File: src/rtl/dbg_cap_ctrl_mc_if.sv
// Signal bundle between the ADC capture source / register block and the capture controller.
// The controller side uses the slave modport; the source / register side uses master.
interface dbg_cap_ctrl_mc_if #(
    parameter int CH_NUM         = 2,
    parameter int ADC_DATA_WIDTH = 16,
    parameter int ADDR_WIDTH     = 12,
    parameter int CNT_WIDTH      = 8
);
    localparam int DW = CH_NUM * ADC_DATA_WIDTH;

    logic [DW-1:0]         adc_data;
    logic                  adc_data_vld;
    logic                  capture_enable;
    logic                  capture_start;
    logic [1:0]            capture_mode;
    logic [ADDR_WIDTH-1:0] capture_max_addr;
    logic [ADDR_WIDTH-1:0] pre_trigger_num;
    logic [DW-1:0]         trigger_pattern;
    logic [DW-1:0]         trigger_mask;
    logic [CH_NUM-1:0]     trigger_ch_en;
    logic                  trigger_logic;
    logic                  tri_succeed_cnt_clr;
    logic                  tri_succeed_cnt_overflow_mode;
    logic                  ram_wr_en;
    logic [ADDR_WIDTH-1:0] ram_waddr;
    logic [DW-1:0]         ram_wdata;
    logic                  tri_succeed;
    logic [ADDR_WIDTH-1:0] tri_addr;
    logic [ADDR_WIDTH-1:0] read_start_addr;
    logic                  capture_busy;
    logic                  capture_done;
    logic [CNT_WIDTH-1:0]  tri_succeed_cnt;

    modport master (
        output adc_data, adc_data_vld, capture_enable, capture_start, capture_mode,
               capture_max_addr, pre_trigger_num, trigger_pattern, trigger_mask,
               trigger_ch_en, trigger_logic, tri_succeed_cnt_clr, tri_succeed_cnt_overflow_mode,
        input  ram_wr_en, ram_waddr, ram_wdata, tri_succeed, tri_addr, read_start_addr,
               capture_busy, capture_done, tri_succeed_cnt
    );

    modport slave (
        input  adc_data, adc_data_vld, capture_enable, capture_start, capture_mode,
               capture_max_addr, pre_trigger_num, trigger_pattern, trigger_mask,
               trigger_ch_en, trigger_logic, tri_succeed_cnt_clr, tri_succeed_cnt_overflow_mode,
        output ram_wr_en, ram_waddr, ram_wdata, tri_succeed, tri_addr, read_start_addr,
               capture_busy, capture_done, tri_succeed_cnt
    );
endinterface

File: src/rtl/dbg_cap_ctrl_mc.sv
// Multi-channel capture controller: circular RAM writes with a pre-trigger window,
// masked level/edge triggering combined across channels, and a trigger-success counter.
module dbg_cap_ctrl_mc #(
    parameter int CH_NUM         = 2,
    parameter int ADC_DATA_WIDTH = 16,
    parameter int ADDR_WIDTH     = 12,
    parameter int CNT_WIDTH      = 8
) (
    input  logic             wr_clk,
    input  logic             wr_rst_n,
    dbg_cap_ctrl_mc_if.slave bus
);
    localparam int W  = ADC_DATA_WIDTH;
    localparam int DW = CH_NUM * W;
    localparam logic [ADDR_WIDTH-1:0] ONE_A = ADDR_WIDTH'(1);
    localparam logic [CNT_WIDTH-1:0]  ONE_C = CNT_WIDTH'(1);

    typedef enum logic [2:0] {
        ST_IDLE  = 3'd0,
        ST_PRE   = 3'd1,
        ST_ARMED = 3'd2,
        ST_POST  = 3'd3,
        ST_DONE  = 3'd4
    } state_t;

    state_t state_q, state_d;

    logic [ADDR_WIDTH-1:0] waddr_q, waddr_d;
    logic [ADDR_WIDTH-1:0] pre_cnt_q, pre_cnt_d;
    logic [ADDR_WIDTH-1:0] post_rem_q, post_rem_d;
    logic [ADDR_WIDTH-1:0] max_addr_q, max_addr_d;
    logic [ADDR_WIDTH-1:0] pre_eff_q, pre_eff_d;
    logic [1:0]            mode_q, mode_d;
    logic [CH_NUM-1:0]     prev_match_q, prev_match_d;
    logic                  ram_wr_en_q, ram_wr_en_d;
    logic [ADDR_WIDTH-1:0] ram_waddr_q, ram_waddr_d;
    logic [DW-1:0]         ram_wdata_q, ram_wdata_d;
    logic                  tri_succeed_q, tri_succeed_d;
    logic [ADDR_WIDTH-1:0] tri_addr_q, tri_addr_d;
    logic [ADDR_WIDTH-1:0] read_start_q, read_start_d;
    logic [CNT_WIDTH-1:0]  cnt_q, cnt_d;

    logic [CH_NUM-1:0]     ch_match, ch_hit;
    logic                  trig_any, start_ok, sample_ok, fire, pre_last, post_last;
    logic                  capture_busy, capture_done;
    logic [ADDR_WIDTH-1:0] pre_eff_new, post_rem_new, pre_cnt_inc, read_start_new;

    generate
        for (genvar gi = 0; gi < CH_NUM; gi++) begin : g_ch
            assign ch_match[gi] = ((bus.adc_data[gi*W +: W] ^ bus.trigger_pattern[gi*W +: W])
                                   & bus.trigger_mask[gi*W +: W]) == '0;
            assign ch_hit[gi]   = (mode_q == 2'd2) ? (ch_match[gi] & ~prev_match_q[gi])
                                                   : ch_match[gi];
        end
    endgenerate

    // With no channel enabled only immediate mode may trigger; the AND reduction would
    // otherwise fire on every sample.
    always_comb begin
        trig_any = 1'b0;
        if (mode_q == 2'd0)                 trig_any = 1'b1;
        else if (bus.trigger_ch_en == '0)   trig_any = 1'b0;
        else if (bus.trigger_logic)         trig_any = |(ch_hit & bus.trigger_ch_en);
        else                                trig_any = &(ch_hit | ~bus.trigger_ch_en);
    end

    assign start_ok     = bus.capture_enable && bus.capture_start &&
                          (state_q == ST_IDLE || state_q == ST_DONE);
    assign sample_ok    = capture_busy && bus.capture_enable && bus.adc_data_vld;
    assign fire         = (state_q == ST_ARMED) && sample_ok && trig_any;
    assign pre_eff_new  = (bus.pre_trigger_num < bus.capture_max_addr) ? bus.pre_trigger_num
                                                                        : bus.capture_max_addr;
    assign post_rem_new = max_addr_q - pre_eff_q;
    assign pre_cnt_inc  = pre_cnt_q + ONE_A;
    assign pre_last     = (state_q == ST_PRE) && sample_ok && (pre_cnt_inc == pre_eff_q);
    assign post_last    = (state_q == ST_POST) && sample_ok && (post_rem_q == ONE_A);
    // Window start wraps modulo the ring depth max_addr+1, not modulo 2^ADDR_WIDTH.
    assign read_start_new = (waddr_q >= pre_eff_q) ? (waddr_q - pre_eff_q)
                                                   : (waddr_q + post_rem_new + ONE_A);

    always_ff @(posedge wr_clk) begin
        if (!wr_rst_n) begin
            state_q <= ST_IDLE;
        end else begin
            state_q <= state_d;
        end
    end

    always_comb begin
        state_d = state_q;
        if (!bus.capture_enable) begin
            state_d = ST_IDLE;
        end else begin
            case (state_q)
                ST_IDLE, ST_DONE: if (bus.capture_start)
                                      state_d = (pre_eff_new != '0) ? ST_PRE : ST_ARMED;
                ST_PRE:           if (pre_last) state_d = ST_ARMED;
                ST_ARMED:         if (fire) state_d = (post_rem_new == '0) ? ST_DONE : ST_POST;
                ST_POST:          if (post_last) state_d = ST_DONE;
                default:          state_d = ST_IDLE;
            endcase
        end
    end

    always_comb begin
        capture_busy = 1'b0;
        capture_done = 1'b0;
        case (state_q)
            ST_PRE, ST_ARMED, ST_POST: capture_busy = 1'b1;
            ST_DONE:                   capture_done = 1'b1;
            default:                   ;
        endcase
    end

    always_comb begin
        waddr_d      = waddr_q;
        pre_cnt_d    = pre_cnt_q;
        post_rem_d   = post_rem_q;
        max_addr_d   = max_addr_q;
        pre_eff_d    = pre_eff_q;
        mode_d       = mode_q;
        prev_match_d = prev_match_q;
        if (start_ok) begin
            waddr_d      = '0;
            pre_cnt_d    = '0;
            max_addr_d   = bus.capture_max_addr;
            pre_eff_d    = pre_eff_new;
            mode_d       = bus.capture_mode;
            prev_match_d = '1;
        end else if (sample_ok) begin
            waddr_d      = (waddr_q == max_addr_q) ? '0 : waddr_q + ONE_A;
            prev_match_d = ch_match;
            if (state_q == ST_PRE)  pre_cnt_d  = pre_cnt_inc;
            if (state_q == ST_POST) post_rem_d = post_rem_q - ONE_A;
            if (fire)               post_rem_d = post_rem_new;
        end
    end

    always_comb begin
        ram_wr_en_d   = sample_ok;
        ram_waddr_d   = sample_ok ? waddr_q : ram_waddr_q;
        ram_wdata_d   = sample_ok ? bus.adc_data : ram_wdata_q;
        tri_succeed_d = fire;
        tri_addr_d    = fire ? waddr_q : tri_addr_q;
        read_start_d  = fire ? read_start_new : read_start_q;
        cnt_d         = cnt_q;
        if (bus.tri_succeed_cnt_clr) begin
            cnt_d = '0;
        end else if (fire) begin
            if (cnt_q == '1) cnt_d = bus.tri_succeed_cnt_overflow_mode ? '0 : cnt_q;
            else             cnt_d = cnt_q + ONE_C;
        end
    end

    always_ff @(posedge wr_clk) begin
        if (!wr_rst_n) begin
            waddr_q       <= '0;
            pre_cnt_q     <= '0;
            post_rem_q    <= '0;
            max_addr_q    <= '0;
            pre_eff_q     <= '0;
            mode_q        <= '0;
            prev_match_q  <= '0;
            ram_wr_en_q   <= 1'b0;
            ram_waddr_q   <= '0;
            ram_wdata_q   <= '0;
            tri_succeed_q <= 1'b0;
            tri_addr_q    <= '0;
            read_start_q  <= '0;
            cnt_q         <= '0;
        end else begin
            waddr_q       <= waddr_d;
            pre_cnt_q     <= pre_cnt_d;
            post_rem_q    <= post_rem_d;
            max_addr_q    <= max_addr_d;
            pre_eff_q     <= pre_eff_d;
            mode_q        <= mode_d;
            prev_match_q  <= prev_match_d;
            ram_wr_en_q   <= ram_wr_en_d;
            ram_waddr_q   <= ram_waddr_d;
            ram_wdata_q   <= ram_wdata_d;
            tri_succeed_q <= tri_succeed_d;
            tri_addr_q    <= tri_addr_d;
            read_start_q  <= read_start_d;
            cnt_q         <= cnt_d;
        end
    end

    assign bus.ram_wr_en       = ram_wr_en_q;
    assign bus.ram_waddr       = ram_waddr_q;
    assign bus.ram_wdata       = ram_wdata_q;
    assign bus.tri_succeed     = tri_succeed_q;
    assign bus.tri_addr        = tri_addr_q;
    assign bus.read_start_addr = read_start_q;
    assign bus.capture_busy    = capture_busy;
    assign bus.capture_done    = capture_done;
    assign bus.tri_succeed_cnt = cnt_q;
endmodule
File: src/flat_wrapper.sv
// flat-port wrapper written by rule: the top's interface ports become plain ports
module dbg_cap_ctrl_mc_flat 
#(
    parameter int CH_NUM         = 2,
    parameter int ADC_DATA_WIDTH = 16,
    parameter int ADDR_WIDTH     = 12,
    parameter int CNT_WIDTH      = 8
)
  (wr_clk, wr_rst_n, bus_adc_data, bus_adc_data_vld, bus_capture_enable, bus_capture_start, bus_capture_mode, bus_capture_max_addr, bus_pre_trigger_num, bus_trigger_pattern, bus_trigger_mask, bus_trigger_ch_en, bus_trigger_logic, bus_tri_succeed_cnt_clr, bus_tri_succeed_cnt_overflow_mode, bus_ram_wr_en, bus_ram_waddr, bus_ram_wdata, bus_tri_succeed, bus_tri_addr, bus_read_start_addr, bus_capture_busy, bus_capture_done, bus_tri_succeed_cnt);
  dbg_cap_ctrl_mc_if #(.CH_NUM(CH_NUM), .ADC_DATA_WIDTH(ADC_DATA_WIDTH), .ADDR_WIDTH(ADDR_WIDTH), .CNT_WIDTH(CNT_WIDTH)) bus_i ();
  input  logic wr_clk;
  input  logic wr_rst_n;
  input wire logic [$bits(bus_i.adc_data)-1:0] bus_adc_data;
  input wire logic [$bits(bus_i.adc_data_vld)-1:0] bus_adc_data_vld;
  input wire logic [$bits(bus_i.capture_enable)-1:0] bus_capture_enable;
  input wire logic [$bits(bus_i.capture_start)-1:0] bus_capture_start;
  input wire logic [$bits(bus_i.capture_mode)-1:0] bus_capture_mode;
  input wire logic [$bits(bus_i.capture_max_addr)-1:0] bus_capture_max_addr;
  input wire logic [$bits(bus_i.pre_trigger_num)-1:0] bus_pre_trigger_num;
  input wire logic [$bits(bus_i.trigger_pattern)-1:0] bus_trigger_pattern;
  input wire logic [$bits(bus_i.trigger_mask)-1:0] bus_trigger_mask;
  input wire logic [$bits(bus_i.trigger_ch_en)-1:0] bus_trigger_ch_en;
  input wire logic [$bits(bus_i.trigger_logic)-1:0] bus_trigger_logic;
  input wire logic [$bits(bus_i.tri_succeed_cnt_clr)-1:0] bus_tri_succeed_cnt_clr;
  input wire logic [$bits(bus_i.tri_succeed_cnt_overflow_mode)-1:0] bus_tri_succeed_cnt_overflow_mode;
  output wire logic [$bits(bus_i.ram_wr_en)-1:0] bus_ram_wr_en;
  output wire logic [$bits(bus_i.ram_waddr)-1:0] bus_ram_waddr;
  output wire logic [$bits(bus_i.ram_wdata)-1:0] bus_ram_wdata;
  output wire logic [$bits(bus_i.tri_succeed)-1:0] bus_tri_succeed;
  output wire logic [$bits(bus_i.tri_addr)-1:0] bus_tri_addr;
  output wire logic [$bits(bus_i.read_start_addr)-1:0] bus_read_start_addr;
  output wire logic [$bits(bus_i.capture_busy)-1:0] bus_capture_busy;
  output wire logic [$bits(bus_i.capture_done)-1:0] bus_capture_done;
  output wire logic [$bits(bus_i.tri_succeed_cnt)-1:0] bus_tri_succeed_cnt;
  assign bus_i.adc_data = bus_adc_data;
  assign bus_i.adc_data_vld = bus_adc_data_vld;
  assign bus_i.capture_enable = bus_capture_enable;
  assign bus_i.capture_start = bus_capture_start;
  assign bus_i.capture_mode = bus_capture_mode;
  assign bus_i.capture_max_addr = bus_capture_max_addr;
  assign bus_i.pre_trigger_num = bus_pre_trigger_num;
  assign bus_i.trigger_pattern = bus_trigger_pattern;
  assign bus_i.trigger_mask = bus_trigger_mask;
  assign bus_i.trigger_ch_en = bus_trigger_ch_en;
  assign bus_i.trigger_logic = bus_trigger_logic;
  assign bus_i.tri_succeed_cnt_clr = bus_tri_succeed_cnt_clr;
  assign bus_i.tri_succeed_cnt_overflow_mode = bus_tri_succeed_cnt_overflow_mode;
  assign bus_ram_wr_en = bus_i.ram_wr_en;
  assign bus_ram_waddr = bus_i.ram_waddr;
  assign bus_ram_wdata = bus_i.ram_wdata;
  assign bus_tri_succeed = bus_i.tri_succeed;
  assign bus_tri_addr = bus_i.tri_addr;
  assign bus_read_start_addr = bus_i.read_start_addr;
  assign bus_capture_busy = bus_i.capture_busy;
  assign bus_capture_done = bus_i.capture_done;
  assign bus_tri_succeed_cnt = bus_i.tri_succeed_cnt;
  dbg_cap_ctrl_mc #(.CH_NUM(CH_NUM), .ADC_DATA_WIDTH(ADC_DATA_WIDTH), .ADDR_WIDTH(ADDR_WIDTH), .CNT_WIDTH(CNT_WIDTH)) u_core (.wr_clk(wr_clk), .wr_rst_n(wr_rst_n), .bus(bus_i));
endmodule
File: config.mk
export PLATFORM = asap7
export DESIGN_NAME = dbg_cap_ctrl_mc_flat
export DESIGN_NICKNAME = d
export VERILOG_FILES = /design/src/rtl/dbg_cap_ctrl_mc_if.sv /design/src/rtl/dbg_cap_ctrl_mc.sv /design/src/flat_wrapper.sv
export SDC_FILE = /design/constraint.sdc
export NUM_CORES = 1
export LEC_CHECK = 0
export BUFFER_PORTS_ARGS = -buffer_cell BUFx2_ASAP7_75t_R
export CAP_MARGIN = 20
export CORE_UTILIZATION = 57
export CORNER = BC
export CTS_CLUSTER_DIAMETER = 10
export DETAILED_ROUTE_END_ITERATION = 12
export PLACE_DENSITY = 0.94
export SLEW_MARGIN = 10
export SYNTH_ARGS = -nofsm -noshare
export SYNTH_HDL_FRONTEND = slang
export SYNTH_SLANG_ARGS = --single-unit
File: constraint.sdc
# times in ps, capacitances in fF
create_clock -name wr_clk -period 570 [get_ports wr_clk]
set_input_delay 114 -clock wr_clk [delete_from_list [all_inputs] [get_ports wr_clk]]
set_output_delay 114 -clock wr_clk [all_outputs]
set_load 1 [all_outputs]
File: asap7_excerpts/config.mk
# From asap7/config.mk (excerpt)
# The design's config.mk overrides what is set with ?=.
export DONT_USE_CELLS          = *x1p*_ASAP7* *xp*_ASAP7*
export DONT_USE_CELLS          += SDF* ICG*
export IO_PLACER_H             ?= M4
export IO_PLACER_V             ?= M5
export PLACE_DENSITY ?= 0.60
export MIN_ROUTING_LAYER       ?= M2
export MIN_CLK_ROUTING_LAYER   ?= M4
export MAX_ROUTING_LAYER       ?= M7
File: asap7_excerpts/tech.lef
# From asap7/lef/asap7_tech_1x_201209.lef (excerpt)
LAYER M2
  TYPE ROUTING ;
  DIRECTION HORIZONTAL ;
  WIDTH 0.018 ;
  PITCH 0.045 0.036 ;
END M2
LAYER M3
  TYPE ROUTING ;
  DIRECTION VERTICAL ;
  PITCH 0.036 ;
  WIDTH 0.018 ;
END M3
LAYER M4
  TYPE ROUTING ;
  DIRECTION HORIZONTAL ;
  PITCH 0.048 ;
  WIDTH 0.024 ;
END M4
LAYER M5
  TYPE ROUTING ;
  DIRECTION VERTICAL ;
  PITCH 0.048 ;
  WIDTH 0.024 ;
END M5
LAYER M6
  TYPE ROUTING ;
  DIRECTION HORIZONTAL ;
  PITCH 0.064 ;
  WIDTH 0.032 ;
END M6
LAYER M7
  TYPE ROUTING ;
  DIRECTION VERTICAL ;
  PITCH 0.064 ;
  WIDTH 0.032 ;
  TYPE ROUTING ;
  DIRECTION VERTICAL ;
END M7
# From asap7/lef/asap7sc7p5t_28_R_1x_220121a.lef (excerpt)
SITE asap7sc7p5t
  CLASS CORE ;
  SIZE 0.054 BY 0.270 ;
END asap7sc7p5t
File: asap7_excerpts/setRC.tcl
# From asap7/setRC.tcl (excerpt)
# Resistance in kohm and capacitance in fF, per um of wire. Final timing uses extracted values instead.
set_layer_rc -layer M2 -resistance 4.62311E-02 -capacitance 1.84542E-01
set_layer_rc -layer M3 -resistance 3.63251E-02 -capacitance 1.53955E-01
set_layer_rc -layer M4 -resistance 2.03083E-02 -capacitance 1.89434E-01
set_layer_rc -layer M5 -resistance 1.93005E-02 -capacitance 1.71593E-01
set_layer_rc -layer M6 -resistance 1.18619E-02 -capacitance 1.76146E-01
set_layer_rc -layer M7 -resistance 1.25311E-02 -capacitance 1.47030E-01
set_wire_rc -signal -resistance 3.23151E-02 -capacitance 1.73323E-01
set_wire_rc -clock -resistance 5.13971E-02 -capacitance 1.44549E-01
File: asap7_excerpts/cells.lib
/* An excerpt, not the whole library; the values are those that the flow read. Cells: for some kinds
   of gate, the type with the most instances after synthesis (run 1). It also covers part of the
   worst setup path after synthesis (run 1). Delay tables are given for some arcs of that path, cut
   to the rows and columns near its slews and loads. Where several tables fit an arc's edges, the
   slowest sets its delay; tables that set no delay on this path are left out. The other tables are
   samples, cut to their first index points. All files have the units and conditions of the first.
   Everything else is left out. */
/* asap7/lib/NLDM/asap7sc7p5t_INVBUF_RVT_FF_nldm_220122.lib.gz */
library (asap7sc7p5t_INVBUF_RVT_FF_nldm_211120) {
  delay_model : table_lookup;
  capacitive_load_unit (1,ff);
  leakage_power_unit : "1pW";
  time_unit : "1ps";
  voltage_unit : "1V";
  input_threshold_pct_fall : 50;
  input_threshold_pct_rise : 50;
  nom_temperature : 0;
  nom_voltage : 0.77;
  output_threshold_pct_fall : 50;
  output_threshold_pct_rise : 50;
  slew_lower_threshold_pct_fall : 10;
  slew_lower_threshold_pct_rise : 10;
  slew_upper_threshold_pct_fall : 90;
  slew_upper_threshold_pct_rise : 90;
  operating_conditions (PVT_0P77V_0C) {
    process : 1;
    temperature : 0;
    voltage : 0.77;
  }
  lu_table_template (delay_template_7x7_x1) {
    variable_1 : input_net_transition;
    variable_2 : total_output_net_capacitance;
  }
  cell (BUFx3_ASAP7_75t_R) {
    area : 0.08748;
    pin (Y) {
      direction : output;
      function : "A";
      max_capacitance : 92.16;
      timing () {
        related_pin : "A";
        timing_sense : positive_unate;
        timing_type : combinational;
        cell_rise (delay_template_7x7_x1) {
          index_1 ("5, 10, 20");
          index_2 ("2.88, 5.76");
          values ( \
            "13.2707, 16.1685", \
            "14.7776, 17.6644", \
            "17.495, 20.3944" \
          );
        }
      }
    }
    pin (A) {
      direction : input;
      capacitance : 0.693513;
    }
  }
  cell (INVx1_ASAP7_75t_R) {
    area : 0.04374;
    leakage_power () {
      value : 32.6162;
    }
    pin (Y) {
      direction : output;
      function : "!A";
      max_capacitance : 46.08;
      timing () {
        related_pin : "A";
        timing_sense : negative_unate;
        timing_type : combinational;
        cell_fall (delay_template_7x7_x1) {
          index_1 ("10, 20, 40, 80");
          index_2 ("0.72, 1.44, 2.88");
          values ( \
            "5.91043, 7.93671, 11.3697", \
            "7.4414, 10.1602, 14.3589", \
            "9.35102, 13.0167, 18.6943", \
            "11.6061, 16.525, 24.021" \
          );
        }
      }
    }
    pin (A) {
      direction : input;
      capacitance : 0.683716;
    }
  }
}
/* asap7/lib/NLDM/asap7sc7p5t_OA_RVT_FF_nldm_211120.lib.gz */
library (asap7sc7p5t_OA_RVT_FF_nldm_211120) {
  lu_table_template (delay_template_7x7_x1) {
    variable_1 : input_net_transition;
    variable_2 : total_output_net_capacitance;
  }
  cell (OA211x2_ASAP7_75t_R) {
    area : 0.11664;
    leakage_power () {
      value : 109.87;
    }
    pin (Y) {
      direction : output;
      function : "(A1 * B * C) + (A2 * B * C)";
      max_capacitance : 92.16;
      timing () {
        related_pin : "B";
        timing_sense : positive_unate;
        timing_type : combinational;
        when : "(A1 * A2 * C)";
        cell_fall (delay_template_7x7_x1) {
          index_1 ("10, 20");
          index_2 ("1.44, 2.88, 5.76");
          values ( \
            "27.1545, 30.0301, 34.6137", \
            "30.2822, 33.1619, 37.7473" \
          );
        }
      }
    }
    pin (A1) {
      direction : input;
      capacitance : 0.541166;
    }
    pin (A2) {
      direction : input;
      capacitance : 0.570419;
    }
    pin (B) {
      direction : input;
      capacitance : 0.437017;
    }
    pin (C) {
      direction : input;
      capacitance : 0.447261;
    }
  }
}
/* asap7/lib/NLDM/asap7sc7p5t_SIMPLE_RVT_FF_nldm_211120.lib.gz */
library (asap7sc7p5t_SIMPLE_RVT_FF_nldm_250407) {
  lu_table_template (delay_template_7x7) {
    variable_1 : input_net_transition;
    variable_2 : total_output_net_capacitance;
  }
  cell (AND2x2_ASAP7_75t_R) {
    area : 0.08748;
    pin (Y) {
      direction : output;
      function : "(A * B)";
      max_capacitance : 92.16;
      timing () {
        related_pin : "B";
        timing_sense : positive_unate;
        timing_type : combinational;
        cell_fall (delay_template_7x7) {
          index_1 ("10, 20");
          index_2 ("1.44, 2.88");
          values ( \
            "15.5715, 17.8149", \
            "18.7696, 20.9977" \
          );
        }
      }
    }
    pin (A) {
      direction : input;
      capacitance : 0.565527;
    }
    pin (B) {
      direction : input;
      capacitance : 0.577011;
    }
  }
  cell (MAJx2_ASAP7_75t_R) {
    area : 0.13122;
    pin (Y) {
      direction : output;
      function : "(A * B) + (A * C) + (B * C)";
      max_capacitance : 92.16;
      timing () {
        related_pin : "C";
        timing_sense : positive_unate;
        timing_type : combinational;
        when : "(!A * B)";
        cell_fall (delay_template_7x7) {
          index_1 ("5, 10, 20");
          index_2 ("1.44, 2.88, 5.76, 11.52");
          values ( \
            "19.4787, 22.0238, 26.22, 33.548", \
            "20.8327, 23.3755, 27.5774, 34.9111", \
            "23.2751, 25.8125, 30.0167, 37.3536" \
          );
        }
      }
    }
    pin (A) {
      direction : input;
      capacitance : 0.660089;
    }
    pin (B) {
      direction : input;
      capacitance : 1.2507;
    }
    pin (C) {
      direction : input;
      capacitance : 1.07706;
    }
  }
  cell (NAND2x1_ASAP7_75t_R) {
    area : 0.08748;
    cell_leakage_power : 73.0228;
    leakage_power () {
      value : 73.0228;
    }
    pin (Y) {
      direction : output;
      function : "(!A) + (!B)";
      max_capacitance : 46.08;
    }
    pin (A) {
      direction : input;
      capacitance : 1.07898;
    }
    pin (B) {
      direction : input;
      capacitance : 1.08055;
    }
  }
  cell (OR3x1_ASAP7_75t_R) {
    area : 0.08748;
    pin (Y) {
      direction : output;
      function : "(A) + (B) + (C)";
      max_capacitance : 46.08;
      timing () {
        related_pin : "C";
        timing_sense : positive_unate;
        timing_type : combinational;
        cell_fall (delay_template_7x7) {
          index_1 ("5, 10, 20");
          index_2 ("0.72, 1.44, 2.88");
          values ( \
            "19.7481, 22.3152, 26.5745", \
            "20.6325, 23.1986, 27.4568", \
            "22.3352, 24.8895, 29.1497" \
          );
        }
      }
    }
    pin (A) {
      direction : input;
      capacitance : 0.653695;
    }
    pin (B) {
      direction : input;
      capacitance : 0.613187;
    }
    pin (C) {
      direction : input;
      capacitance : 0.646268;
    }
  }
}
/* asap7/lib/NLDM/asap7sc7p5t_SEQ_RVT_FF_nldm_220123.lib */
library (asap7sc7p5t_SEQ_RVT_FF_nldm_220123) {
  lu_table_template (delay_template_7x7) {
    variable_1 : input_net_transition;
    variable_2 : total_output_net_capacitance;
  }
  power_lut_template (passive_power_template_7x1) {
    variable_1 : input_transition_time;
  }
  cell (DFFHQNx1_ASAP7_75t_R) {
    area : 0.2916;
    leakage_power () {
      value : 150.698;
    }
    pin (QN) {
      direction : output;
      function : "IQN";
      max_capacitance : 46.08;
      timing () {
        related_pin : "CLK";
        timing_sense : non_unate;
        timing_type : rising_edge;
        cell_rise (delay_template_7x7) {
          index_1 ("5, 10");
          index_2 ("0.72, 1.44");
          values ( \
            "33.7549, 37.0862", \
            "35.3278, 38.6193" \
          );
        }
      }
    }
    pin (CLK) {
      direction : input;
      capacitance : 0.52201;
      internal_power () {
        when : "(!D * !QN)";
        fall_power (passive_power_template_7x1) {
          index_1 ("5, 10, 20");
          values ( \
            "0.729938, 0.724046, 0.718802" \
          );
        }
      }
    }
    pin (D) {
      direction : input;
      capacitance : 0.62135;
    }
    ff (IQN,IQNN) {
      clocked_on : "CLK";
      next_state : "!D";
    }
  }
}
* Use of the excerpt's cells after synthesis (run 1) *
instances and area
  cell              number  area of all instances (µm²)
  INVx1             147     6.430
  DFFHQNx1          145     42.282
  OA211x2           100     11.664
  NAND2x1           89      7.786
  AND2x2            54      4.724
  OR3x1             38      3.324
  MAJx2             29      3.805
  BUFx3             2       0.175
  other types (41)  539     63.554
  all cells         1143    143.744

* Worst setup path after synthesis (run 1), arc by arc *
OpenSTA, ideal clock, no wires.

start of the path
  path kind = register to register
  clock arrival at the launching flip-flop = 0.0 ps

arc by arc
  cell      pins     edges       input slew (ps)  fanout  output load (fF)  cell delay (ps)
  DFFHQNx1  CLK->QN  rise->rise  0.0              1       0.69              32.1
  BUFx3     A->Y     rise->rise  12.4             6       5.73              18.3
  INVx1     A->Y     rise->fall  14.7             3       1.58              9.4
  AND2x2    B->Y     fall->fall  11.4             1       1.65              16.4
  FAx1      CI->CON  fall->rise  7.9              1       0.68              14.1
  INVx1     A->Y     rise->fall  31.1             1       1.65              12.5
  FAx1      CI->CON  fall->rise  15.3             2       1.76              22.1
  MAJx2     C->Y     rise->rise  40.5             1       1.07              22.5
  MAJx2     C->Y     rise->rise  8.3              2       1.70              18.3
  INVx1     A->Y     rise->fall  10.3             1       1.08              7.0
  MAJx2     C->Y     fall->fall  8.1              1       1.08              19.7
  MAJx2     C->Y     fall->fall  8.0              1       1.65              20.7
  FAx1      CI->CON  fall->rise  9.6              2       2.72              25.5
  MAJx2     C->Y     rise->rise  47.7             1       1.07              23.2
  MAJx2     C->Y     rise->rise  8.7              2       2.15              19.2
  MAJx2     C->Y     rise->rise  11.7             2       1.76              19.2
  INVx1     A->Y     rise->fall  10.3             2       1.72              8.7
  MAJx2     C->Y     fall->fall  10.9             9       5.80              27.9
  OA211x2   B->Y     fall->fall  19.5             3       2.25              31.7
  AO33x2    B3->Y    fall->fall  13.3             1       0.65              30.4
  OR3x1     C->Y     fall->fall  9.2              1       0.62              20.1

at the end point
  data arrival time = 418.8 ps
  required time = 561.0 ps
  setup slack = 142.2 ps

==> results of run 1 <==
## power by group through the flow
stage | Sequential, uW | Clock [uW] | Combinational [uW]
floorplan | 426 | 0 | 298
global placement | 434 | 0 | 337
detailed placement | 434 | 0 | 342
CTS | 422 | 414 | 344
global route | 423 | 427 | 358
finish | 422 | 413 | 346
## kinds of logic (layout without fill, tap and decap cells)
group | after synthesis | in the layout | synth area share, %
compound gates | 304 | 304 | 24.5
buf+inv | 221 | 400 | 8.50
xor+xnor | 118 | 118 | 13.2
fa+ha+maj | 38 | 38 | 3.93
flops | 145 | 145 | 29.4
simple gates | 317 | 317 | 20.5
## worst paths after layout
kind                            depth (start not counted)                     startpoint                              to  slack [ps]
worst max-delay path                                   19            u_core.pre_eff_q[0]  u_core.bus.read_start_addr[11]         104
worst min-delay path                                    1  u_core.bus.read_start_addr[2]   u_core.bus.read_start_addr[2]          41
worst max register to register                         19            u_core.pre_eff_q[0]  u_core.bus.read_start_addr[11]         104
worst min register to register                          1  u_core.bus.read_start_addr[2]   u_core.bus.read_start_addr[2]          41
## per-layer routing
layer / wire, microns / share of wire (%) / vias to the layer above
M5: 127 / 4.0 / 4
M3: 1550 / 49 / 826
M6: 0 / 0 / 0
M2: 1090 / 34 / 5892
M1: - / - / 4236
M4: 403 / 13 / 140
M7: 0 / 0 / -
## registers in the layout (all words and copies together) (netlist names)
name / flops
u_core.pre_cnt_q: 12
u_core.prev_match_q: 2
u_core.waddr_q: 12
u_core.bus.read_start_addr: 12
u_core.bus.tri_succeed: 1
u_core.bus.ram_wdata: 32
u_core.pre_eff_q: 12
u_core.bus.tri_succeed_cnt: 8
u_core.bus.ram_wr_en: 1
u_core.bus.tri_addr: 12
u_core.bus.ram_waddr: 12
u_core.post_rem_q: 12
u_core.max_addr_q: 12
u_core.state_q: 3
u_core.mode_q: 2
## cells in the final DEF (no fill, tap or decap), types with 6 or more instances in the layout
master,count
AND2x2,54
AND3x1,46
AND4x1,9
AND5x1,6
AO21x1,77
AO221x1,12
AO22x1,13
AOI211x1,8
AOI21x1,14
BUFx10,16
BUFx2,211
BUFx3,7
DFFHQNx1,145
FAx1,9
INVx1,147
MAJx2,29
NAND2x1,89
NOR2x1,17
OA211x2,100
OA21x2,36
OAI21x1,12
OAI22x1,14
OR2x2,18
OR3x1,38
OR3x4,6
OR4x1,15
XNOR2x2,59
XOR2x2,56
## layout make-up
cell class | instances | area (sq um)
multi-input combinational | 777 | 89.2
sequential | 145 | 42.3
clock inverter | 10 | 1.44
tap | 116 | 3.38
inverter | 149 | 6.58
timing repair buffer | 219 | 16.2
fill | 1102 | 84.0
clock buffer | 22 | 4.59
## per-stage QoR
step / power (uW) / setup slack (ps) / cells / hold slack, ps / instance area [sq um]
2_1_floorplan: 724 / 142 / 1143 / 39.0 / 144
3_3_place_gp: 771 / 121 / 1405 / 40.6 / 157
3_5_place_dp: 777 / 112 / 1406 / 40.5 / 158
4_1_cts: 1180 / 109 / 1438 / 41.1 / 164
5_1_grt: 1210 / 95.7 / 1438 / 42.8 / 164
6_report: 1180 / 104 / 1438 / 40.5 / 164
==> out/results.ini, run 1 <==
[synthesis]
synth_area_per_cell_sq_um = 0.126
ys.flop_type = DFFHQNx1
syn_nets = 1284
synthCells = 1143
synth_top_area_share_pct = 29.4
yosysSeqAreaShare_pct = 29.4
synth_area_leaders = DFFHQNx1 29%, OA211x2 8.1%, XNOR2x2 6.6%
synth_seq_cells = 145
ys_warn_count = 1
ys_async_sr_fraction_pct = 0
synth.distinct_cells = 49
yosys-top-cells-count = 147 x INVx1, 145 x DFFHQNx1, 100 x OA211x2
yosysTopAreaCell = DFFHQNx1
synth.most_common_cell = INVx1
synth_area_sq_um = 144

[placed_design]
portBuffers = 211
gp_congestion = 0.607
hpwl_microns = 2440

[cts]
htree_levels = 4
cts_tree = built
cts_root_buf = BUFx4
cts_sinks = 145
cts_buffers = 17
clkSlewWorstSetupHoldPaths_ps = 13
postCtsSetupRepairBufs = 0
cts_hold_buf = 0
clock_latency_ps = 63
ctsResizeCount = 0
cts_max_path_buffers = 2

[flow_run]
cap_violations = 0

[timing]
fin_skew_ps = 3.95
hold_violations = 0
min_period_ps = 466
tns_ps = 0
setup_viol = 0
rsz0062_at_grt = false
fin_crit_sh_pct = 81.8
tightest_slew_ps = 168
slew_headroom_pct = 47.5
finalMaxSlewViolations = 0
fmax_ghz = 2.14

[power_and_ir_drop]
ir_drop_mv = 3.33
pwr_density_cell_nw_per_um2 = 7220
internal_power_uw = 830
p_sw_share_pct = 29.7
seqPwrFrac_pct = 35.7
combPwrFrac_pct = 29.3
p_switching_uw = 352
p_leak_uw = 0.115
clkPwrFrac_pct = 35.0

[routing]
remaining_drc_errors = 0
antenna_left = 0
drtIter0Drc = 446
vias_per_cell = 7.72
vias = 11100
first_pass_iters = 6
wl_per_cell_microns = 2.20
wirelength_microns = 3170

[grt]
grt_max_degree = 66
grt_use_m4_pct = 3.43
grt_pass1_wl_microns = 4970
track_usage_pct = 11.7
use_m3_pct = 23.5
gr-total-overflow = 0
m2_usage_pct = 26.9
grt_pass1_vias = 10100
grt.busiest_layer = M2

[finish]
drive_above_1_share_pct = 47.7
diodes = 0
layout-area-overhead-vs-synth_pct = 13.9
final_net_count = 1450
post-route-util_pct = 66.1

[worst_setup_path]
cp_cell_sequence = INVx1, AND2x2, FAx1, INVx1, FAx1, MAJx2, MAJx2, INVx1, MAJx2, MAJx2, FAx1, MAJx2, MAJx2, MAJx2, INVx1, MAJx2, OA211x2, AO33x2, OR3x1
cp.arrival_ps = 525
crit_top_cell = MAJx2
cp-end-kind = register
slowest_stage = DFFHQNx1
path_max_fanout = 9
critPathLaunchType = register
crit_buf_inv = 4
critPathKind = reg -> reg
critical_path.max_stage_delay_ps = 57
critical_path_required_ps = 629
cp_top_family = adder cells

[floorplan]
fp.dieH_microns = 17.9
initial_core_util_pct = 58.0
num_rows = 58
core_area_sq_um = 248
die_x_microns = 17.9
io_pins = 212
dieArea_sq_um = 320

[min_path]
hold_class = reg -> reg

[outcome]
status = completed

Note: power is estimated with default switching activity, not from simulation.
==> run 2: changes to the inputs <==
--- a/config.mk
+++ b/config.mk
@@ -5,13 +5,14 @@
 export SDC_FILE = /design/constraint.sdc
 export NUM_CORES = 1
 export LEC_CHECK = 0
+export ABC_AREA = 1
 export BUFFER_PORTS_ARGS = -buffer_cell BUFx2_ASAP7_75t_R
 export CAP_MARGIN = 20
-export CORE_UTILIZATION = 57
+export CORE_UTILIZATION = 52
 export CORNER = BC
 export CTS_CLUSTER_DIAMETER = 10
 export DETAILED_ROUTE_END_ITERATION = 12
-export PLACE_DENSITY = 0.94
+export PLACE_DENSITY = 0.9
 export SLEW_MARGIN = 10
 export SYNTH_ARGS = -nofsm -noshare
 export SYNTH_HDL_FRONTEND = slang
==> constraint.sdc (replaced) <==
# times in ps, capacitances in fF
create_clock -name wr_clk -period 390 [get_ports wr_clk]
set_input_delay 78 -clock wr_clk [delete_from_list [all_inputs] [get_ports wr_clk]]
set_output_delay 78 -clock wr_clk [all_outputs]
set_load 1 [all_outputs]
==> out/results.ini, run 2 <==
[worst_setup_path]
cp_cell_sequence = INVx1, NOR2x1, FAx1, INVx1, FAx1, INVx1, AO22x2, OAI21x1, AND3x1, AOI211x1, FAx1, OA21x2, AO21x1, MAJx2, MAJx2, BUFx6f, NOR2x1, XOR2x2, OA211x2
critical_path_required_ps = 445  ; -184 ps
critPathKind = reg -> reg
cp-end-kind = register
r2r_start = u_core.waddr_q[0]
reg2reg_to = u_core.bus.read_start_addr[0]
slowest_stage = DFFHQNx1
r2r_cells = 19  ; unchanged
r2r_slack_ps = 13  ; -91 ps
critPathLaunchType = register
path_max_fanout = 11  ; +2
cp.arrival_ps = 432  ; -93 ps
critical_path.max_stage_delay_ps = 38  ; -19 ps

[grt]
track_usage_pct = 10.8  ; -0.94 points
gr-total-overflow = 0  ; unchanged
grt_pass1_wl_microns = 5180  ; +4.1%
grt_max_degree = 65  ; -1.5%
grt_pass1_vias = 10900  ; +7.7%

[cts]
cts_max_path_buffers = 2  ; unchanged
cts_sinks = 145  ; unchanged
cts_root_buf = BUFx4
cts_buffers = 17  ; unchanged
clkSlewWorstSetupHoldPaths_ps = 13  ; about the same
htree_levels = 4  ; unchanged
postCtsSetupRepairBufs = 0  ; unchanged
cts_tree = built
clock_latency_ps = 64  ; +2 ps

[placed_design]
hpwl_microns = 2720  ; +12%
gp_congestion = 0.589  ; -3.1%
portBuffers = 211  ; unchanged

[timing]
fmax_ghz = 2.65  ; +24%
rsz0062_at_grt = false
tightest_slew_ps = 142  ; -26.6 ps
tns_ps = 0  ; unchanged
min_period_ps = 377  ; -89.0 ps
hold_violations = 0  ; unchanged
fin_skew_ps = 4.81  ; +0.864 ps
slew_headroom_pct = 55.8  ; +8.3 points
setup_viol = 0  ; unchanged
fin_crit_sh_pct = 96.7  ; +15 points
finalMaxSlewViolations = 0  ; unchanged

[power_and_ir_drop]
p_sw_share_pct = 32.7  ; +2.9 points
seqPwrFrac_pct = 33.7  ; -2.0 points
ir_drop_mv = 3.72  ; +12%
combPwrFrac_pct = 31.6  ; +2.3 points
total_power_uw = 1770  ; +50%
pwr_density_cell_nw_per_um2 = 9940  ; +38%
p_leak_uw = 0.119  ; +3.9%
p_switching_uw = 577  ; +64%
clkPwrFrac_pct = 34.7  ; -0.3 points
internal_power_uw = 1190  ; +43%

[floorplan]
io_pins = 212  ; unchanged
die_x_microns = 19.2  ; +7.6%
initial_core_util_pct = 52.9  ; -5.1 points
num_rows = 63  ; +8.6%
dieArea_sq_um = 370  ; +16%
fp.dieH_microns = 19.2  ; +7.6%
core_area_sq_um = 292  ; +18%

[finish]
largest_reg_flops = 32  ; unchanged
drive_above_1_share_pct = 38.7  ; -9.0 points
final_net_count = 1640  ; +13%
final_cell_mix = 217 x INVx1, 213 x BUFx2, 145 x DFFHQNx1
layout-area-overhead-vs-synth_pct = 15.0
final_common_cell = INVx1
diodes = 0  ; unchanged

[synthesis]
synth_seq_cells = 145  ; unchanged
synth_area_leaders = DFFHQNx1 27%, XOR2x2 9.3%, OA21x2 9.0%
synth.distinct_cells = 38  ; -22%
synth.most_common_cell = INVx1
synth_area_per_cell_sq_um = 0.119  ; -5.2%
yosysSeqAreaShare_pct = 27.3  ; -2.1 points
syn_nets = 1438  ; +12%
ys_warn_count = 1  ; unchanged
ys.flop_type = DFFHQNx1
yosys-top-cells-count = 218 x INVx1, 145 x DFFHQNx1, 137 x OA21x2
synth_area_sq_um = 155  ; +7.6%
ys_async_sr_fraction_pct = 0  ; unchanged
synthCells = 1297  ; +13%
synth_top_area_share_pct = 27.3  ; -2.1 points
yosysTopAreaCell = DFFHQNx1

[min_path]
whs_path_depth = 2  ; +1
worstHoldStart = bus_capture_mode[0]
hold_path_end = u_core.mode_q[0]
hold_class = in -> reg

[routing]
wirelength_microns = 3310  ; +4.4%
antenna_left = 0  ; unchanged
remaining_drc_errors = 0  ; unchanged
vias = 11500  ; +3.8%
wl_per_cell_microns = 2.02  ; -8.3%
route.m3.wl_microns = 1620  ; +4.5%
wl_m4_microns = 359  ; -11%
routedLengthm2_microns = 1170  ; +7.1%
drtIter0Drc = 216  ; -52%
vias_per_cell = 7.04  ; -8.8%
first_pass_iters = 4  ; -2

[outcome]
status = completed

[flow_run]
cap_violations = 0  ; unchanged

## run 2: changes by cell type in the layout (fill, tap and decap cells not counted), sizes merged, moves of 37 or more
cell / change
NOR2: +122
OA21: +101
OA211: -96
INV: +78
OAI21: +57
OR3: -47
AOI21: +44
XNOR2: -37
## run 2: kinds of logic after synthesis
group                    after synthesis  synth area share, %
AO/OA/AOI/OAI                        374                 26.6
XOR/XNOR                             117                 12.2
adder cells (fa/ha/maj)               13                 1.53
buffers and inverters                277                 9.10
flip-flops                           145                 27.3
AND/OR/NAND/NOR                      371                 23.3
## run 2: metrics by stage
step	hold slack (ps)	instances	util, %	worst slack [ps]	area (sq um)
after global routing	23.1	1638	60.9	1.00	178
after detailed placement	43.4	1606	58.8	9.46	172
final	26.9	1638	60.9	12.8	178
after global placement	43.1	1606	58.8	12.5	172
after floorplan	44.1	1297	-	2.44	155
after CTS	25.2	1638	60.9	11.3	178
## run 2: worst max path at each step
stage | depth (start not counted) | to | start | slack (ps)
after detailed placement | 19 | u_core.bus.read_start_addr[9] | u_core.waddr_q[0] | 9
after floorplan | 20 | u_core.bus.read_start_addr[1] | u_core.waddr_q[0] | 2
after global placement | 19 | u_core.bus.read_start_addr[9] | u_core.waddr_q[0] | 12
final | 19 | u_core.bus.read_start_addr[0] | u_core.waddr_q[0] | 13
after global routing | 19 | u_core.bus.read_start_addr[0] | u_core.waddr_q[0] | 1
after CTS | 19 | u_core.bus.read_start_addr[4] | u_core.waddr_q[0] | 11
## run 2: power groups by stage
stage | Combinational [uW] | Sequential, uW | Clock [uW]
finish | 558 | 596 | 613
global route | 580 | 597 | 634
CTS | 556 | 597 | 616
detailed placement | 554 | 614 | 0
global placement | 546 | 614 | 0
floorplan | 467 | 611 | 0
## run 2: timing repair
item | CTS | global route
gates resized for setup | 0 | 2
hold buffers | 0 | 0
setup endpoints to repair | 0 | 4
## run 2: area by class of cell
class,instances,area (sq um)
fill,1410,114
tap,126,3.67
multi-input combinational,875,98.3
timing repair buffer,233,17.4
clock buffer,22,4.62
clock inverter,10,1.49
inverter,227,10.1
sequential,145,42.3
## run 2: worst max-delay path: cells and delay by family, from the launching register on
family | cells | cell delay [ps]
fa+ha+maj | 5 | 103
compound gates | 6 | 102
buf+inv | 4 | 59
simple gates | 3 | 41
flops | 1 | 38
xor+xnor | 1 | 24
## run 2: routing by layer
layer,track usage (%),share of wire (%)
M2,24.2,35
M4,2.32,11
M3,22.6,49
M5,3.15,5.0
M6,0,0
M7,0,0
==> run 3: changes to the inputs <==
--- a/config.mk
+++ b/config.mk
@@ -8,7 +8,9 @@
 export ABC_AREA = 1
 export BUFFER_PORTS_ARGS = -buffer_cell BUFx2_ASAP7_75t_R
 export CAP_MARGIN = 20
-export CORE_UTILIZATION = 52
+export CELL_PAD_IN_SITES_DETAIL_PLACEMENT = 1
+export CELL_PAD_IN_SITES_GLOBAL_PLACEMENT = 1
+export CORE_UTILIZATION = 40
 export CORNER = BC
 export CTS_CLUSTER_DIAMETER = 10
 export DETAILED_ROUTE_END_ITERATION = 12
==> out/results.ini, run 3 (same netlist as run 2, synthesis figures left out) <==
[outcome]
status = completed

[floorplan]
fp.dieH_microns = 21.7  ; +13%
num_rows = 72  ; +14%
io_pins = 212  ; unchanged
initial_core_util_pct = 40.6  ; -12 points
die_x_microns = 21.7  ; +13%
core_area_sq_um = 381  ; +30%
dieArea_sq_um = 469  ; +27%

[timing]
whs_ps = 26.0  ; -0.843 ps
hold_violations = 0  ; unchanged
fmax_ghz = 2.68  ; +1.1%
slew_headroom_pct = 61.5  ; +5.8 points
rsz0062_at_grt = false
setup_viol = 0  ; unchanged
min_period_ps = 373  ; -4.20 ps
fin_skew_ps = 5.49  ; +0.679 ps
finalMaxSlewViolations = 0  ; unchanged
fin_crit_sh_pct = 95.6  ; -1.1 points
tightest_slew_ps = 123  ; -18.5 ps
tns_ps = 0  ; unchanged

[power_and_ir_drop]
p_leak_uw = 0.119  ; about the same
pwr_density_cell_nw_per_um2 = 9770  ; -1.7%
ir_drop_mv = 2.69  ; -28%

[cts]
cts_tree = built
cts_buffers = 17  ; unchanged
clkSlewWorstSetupHoldPaths_ps = 15  ; +3 ps
cts_hold_buf = 0  ; unchanged
cts_sinks = 145  ; unchanged
clock_latency_ps = 66  ; +2 ps
cts_root_buf = BUFx4
cts_max_path_buffers = 2  ; unchanged
htree_levels = 4  ; unchanged

[routing]
antenna_left = 0  ; unchanged
drtIter0Drc = 158  ; -27%
remaining_drc_errors = 0  ; unchanged
wirelength_microns = 3700  ; +12%
vias_per_cell = 6.87  ; -2.4%
first_pass_iters = 3  ; -1
vias = 11400  ; -1.0%
wl_per_cell_microns = 2.23  ; +10%

[finish]
drive_above_1_share_pct = 38.9  ; +0.16 points
final_common_cell = INVx1
final_cell_mix = 217 x INVx1, 211 x BUFx2, 145 x DFFHQNx1
post-route-util_pct = 47.3  ; -14 points
fill_cells = 2582  ; +83%
largest_reg_flops = 32  ; unchanged
layout-area-overhead-vs-synth_pct = 16.5
diodes = 0  ; unchanged
final_net_count = 1644  ; +0.24%

[grt]
track_usage_pct = 9.58  ; -1.2 points
grt_pass1_wl_microns = 5830  ; +13%
use_m3_pct = 20.1  ; -2.5 points
grt_pass1_vias = 11300  ; +4.1%
grt.busiest_layer = M2
grt_use_m4_pct = 2.21  ; -0.10 points
m2_usage_pct = 21.2  ; -3.1 points
gr-total-overflow = 0  ; unchanged
grt_max_degree = 65  ; unchanged

[worst_setup_path]
reg2reg_to = u_core.bus.read_start_addr[0]
cp_top_family = adder cells
cp.arrival_ps = 431  ; about the same
crit_buf_inv = 4  ; unchanged
critPathKind = reg -> reg
r2r_slack_ps = 17  ; +4 ps
critical_path_required_ps = 448  ; +3 ps
r2r_start = u_core.waddr_q[0]
slowest_stage = DFFHQNx1
cp_cell_sequence = INVx1, NOR2x1, FAx1, INVx1, FAx1, INVx1, AO22x2, OAI21x1, AND3x1, AOI211x1, FAx1, OA21x2, AO21x1, MAJx2, MAJx2, BUFx6f, NOR2x1, XOR2x2, OA211x2
path_max_fanout = 7  ; -4
r2r_cells = 19  ; unchanged
critPathLaunchType = register
cp-end-kind = register
critical_path.max_stage_delay_ps = 38  ; about the same

[flow_run]
cap_violations = 0  ; unchanged

[min_path]
hold_class = in -> reg
worstHoldStart = bus_capture_mode[1]
hold_path_end = u_core.mode_q[1]
whs_path_depth = 2  ; unchanged

[placed_design]
gp_congestion = 0.565  ; -4.0%
hpwl_microns = 3040  ; +12%
portBuffers = 211  ; unchanged

[run 3: cell count changes in the layout (fill, tap and decap cells not counted), moves of 3 or more]
cell,previous run,this run
INVx8,0,3
BUFx3,21,25
CKINVDCx5p33,0,4
INVx3,4,1
[run 3: what timing repair did]
| action | CTS | global route |
|---|---|---|
| endpoints found under the setup margin | 0 | 5 |
| gates resized for setup | 0 | 4 |
| setup buffers | 0 | 3 |
[run 3: power by group]
| part | internal [uW] | total (uW) | switching (uW) |
|---|---|---|---|
| Combinational | 257 | 566 | 309 |
| Clock | 287 | 597 | 310 |
| Sequential | 582 | 596 | 14.1 |
[run 3: cell type report]
class / count / area (sq um) / area share, %
clock inverter: 15 / 4.14 / 2.30
tap: 144 / 4.20 / 2.33
sequential: 145 / 42.3 / 23.5
timing repair buffer: 237 / 17.7 / 9.84
multi-input combinational: 875 / 98.3 / 54.6
inverter: 227 / 10.1 / 5.60
clock buffer: 17 / 3.37 / 1.87
[run 3: worst register-to-register path: cells and delay by family, from the launching register on]
kind / cells / stage delay (ps)
flops: 1 / 38
simple gates: 3 / 43
buf+inv: 4 / 55
xor+xnor: 1 / 24
compound gates: 6 / 101
fa+ha+maj: 5 / 106
[run 3: how the worst max path moves through the flow]
stage	from	end	slack [ps]	cells after the start
after global routing	u_core.waddr_q[0]	u_core.bus.read_start_addr[0]	0.8	19
after CTS	u_core.waddr_q[0]	u_core.bus.read_start_addr[10]	9	19
after floorplan	u_core.waddr_q[0]	u_core.bus.read_start_addr[1]	2	20
after global placement	u_core.waddr_q[0]	u_core.bus.read_start_addr[9]	14	19
after detailed placement	u_core.waddr_q[0]	u_core.bus.read_start_addr[8]	8	19
final	u_core.waddr_q[0]	u_core.bus.read_start_addr[0]	17	19
[run 3: metrics by stage]
stage | setup slack, ps | std cells | total power, uW | instance area (sq um)
after floorplan | 2.44 | 1297 | 1080 | 155
after global placement | 14.2 | 1625 | 1170 | 172
after detailed placement | 8.09 | 1625 | 1180 | 172
after CTS | 9.19 | 1657 | 1760 | 180
after global routing | 0.783 | 1660 | 1810 | 180
final | 17.0 | 1660 | 1760 | 180
[run 3: layer usage]
layer  vias to the layer above  routed length [microns]  part of all wire (%)
M5                           0                      149                   4.0
M2                        6189                     1430                    39
M6                           0                        0                     0
M3                         510                     1860                    50
M7                           -                        0                     0
M4                         162                      256                   6.9
M1                        4542                        -                     -
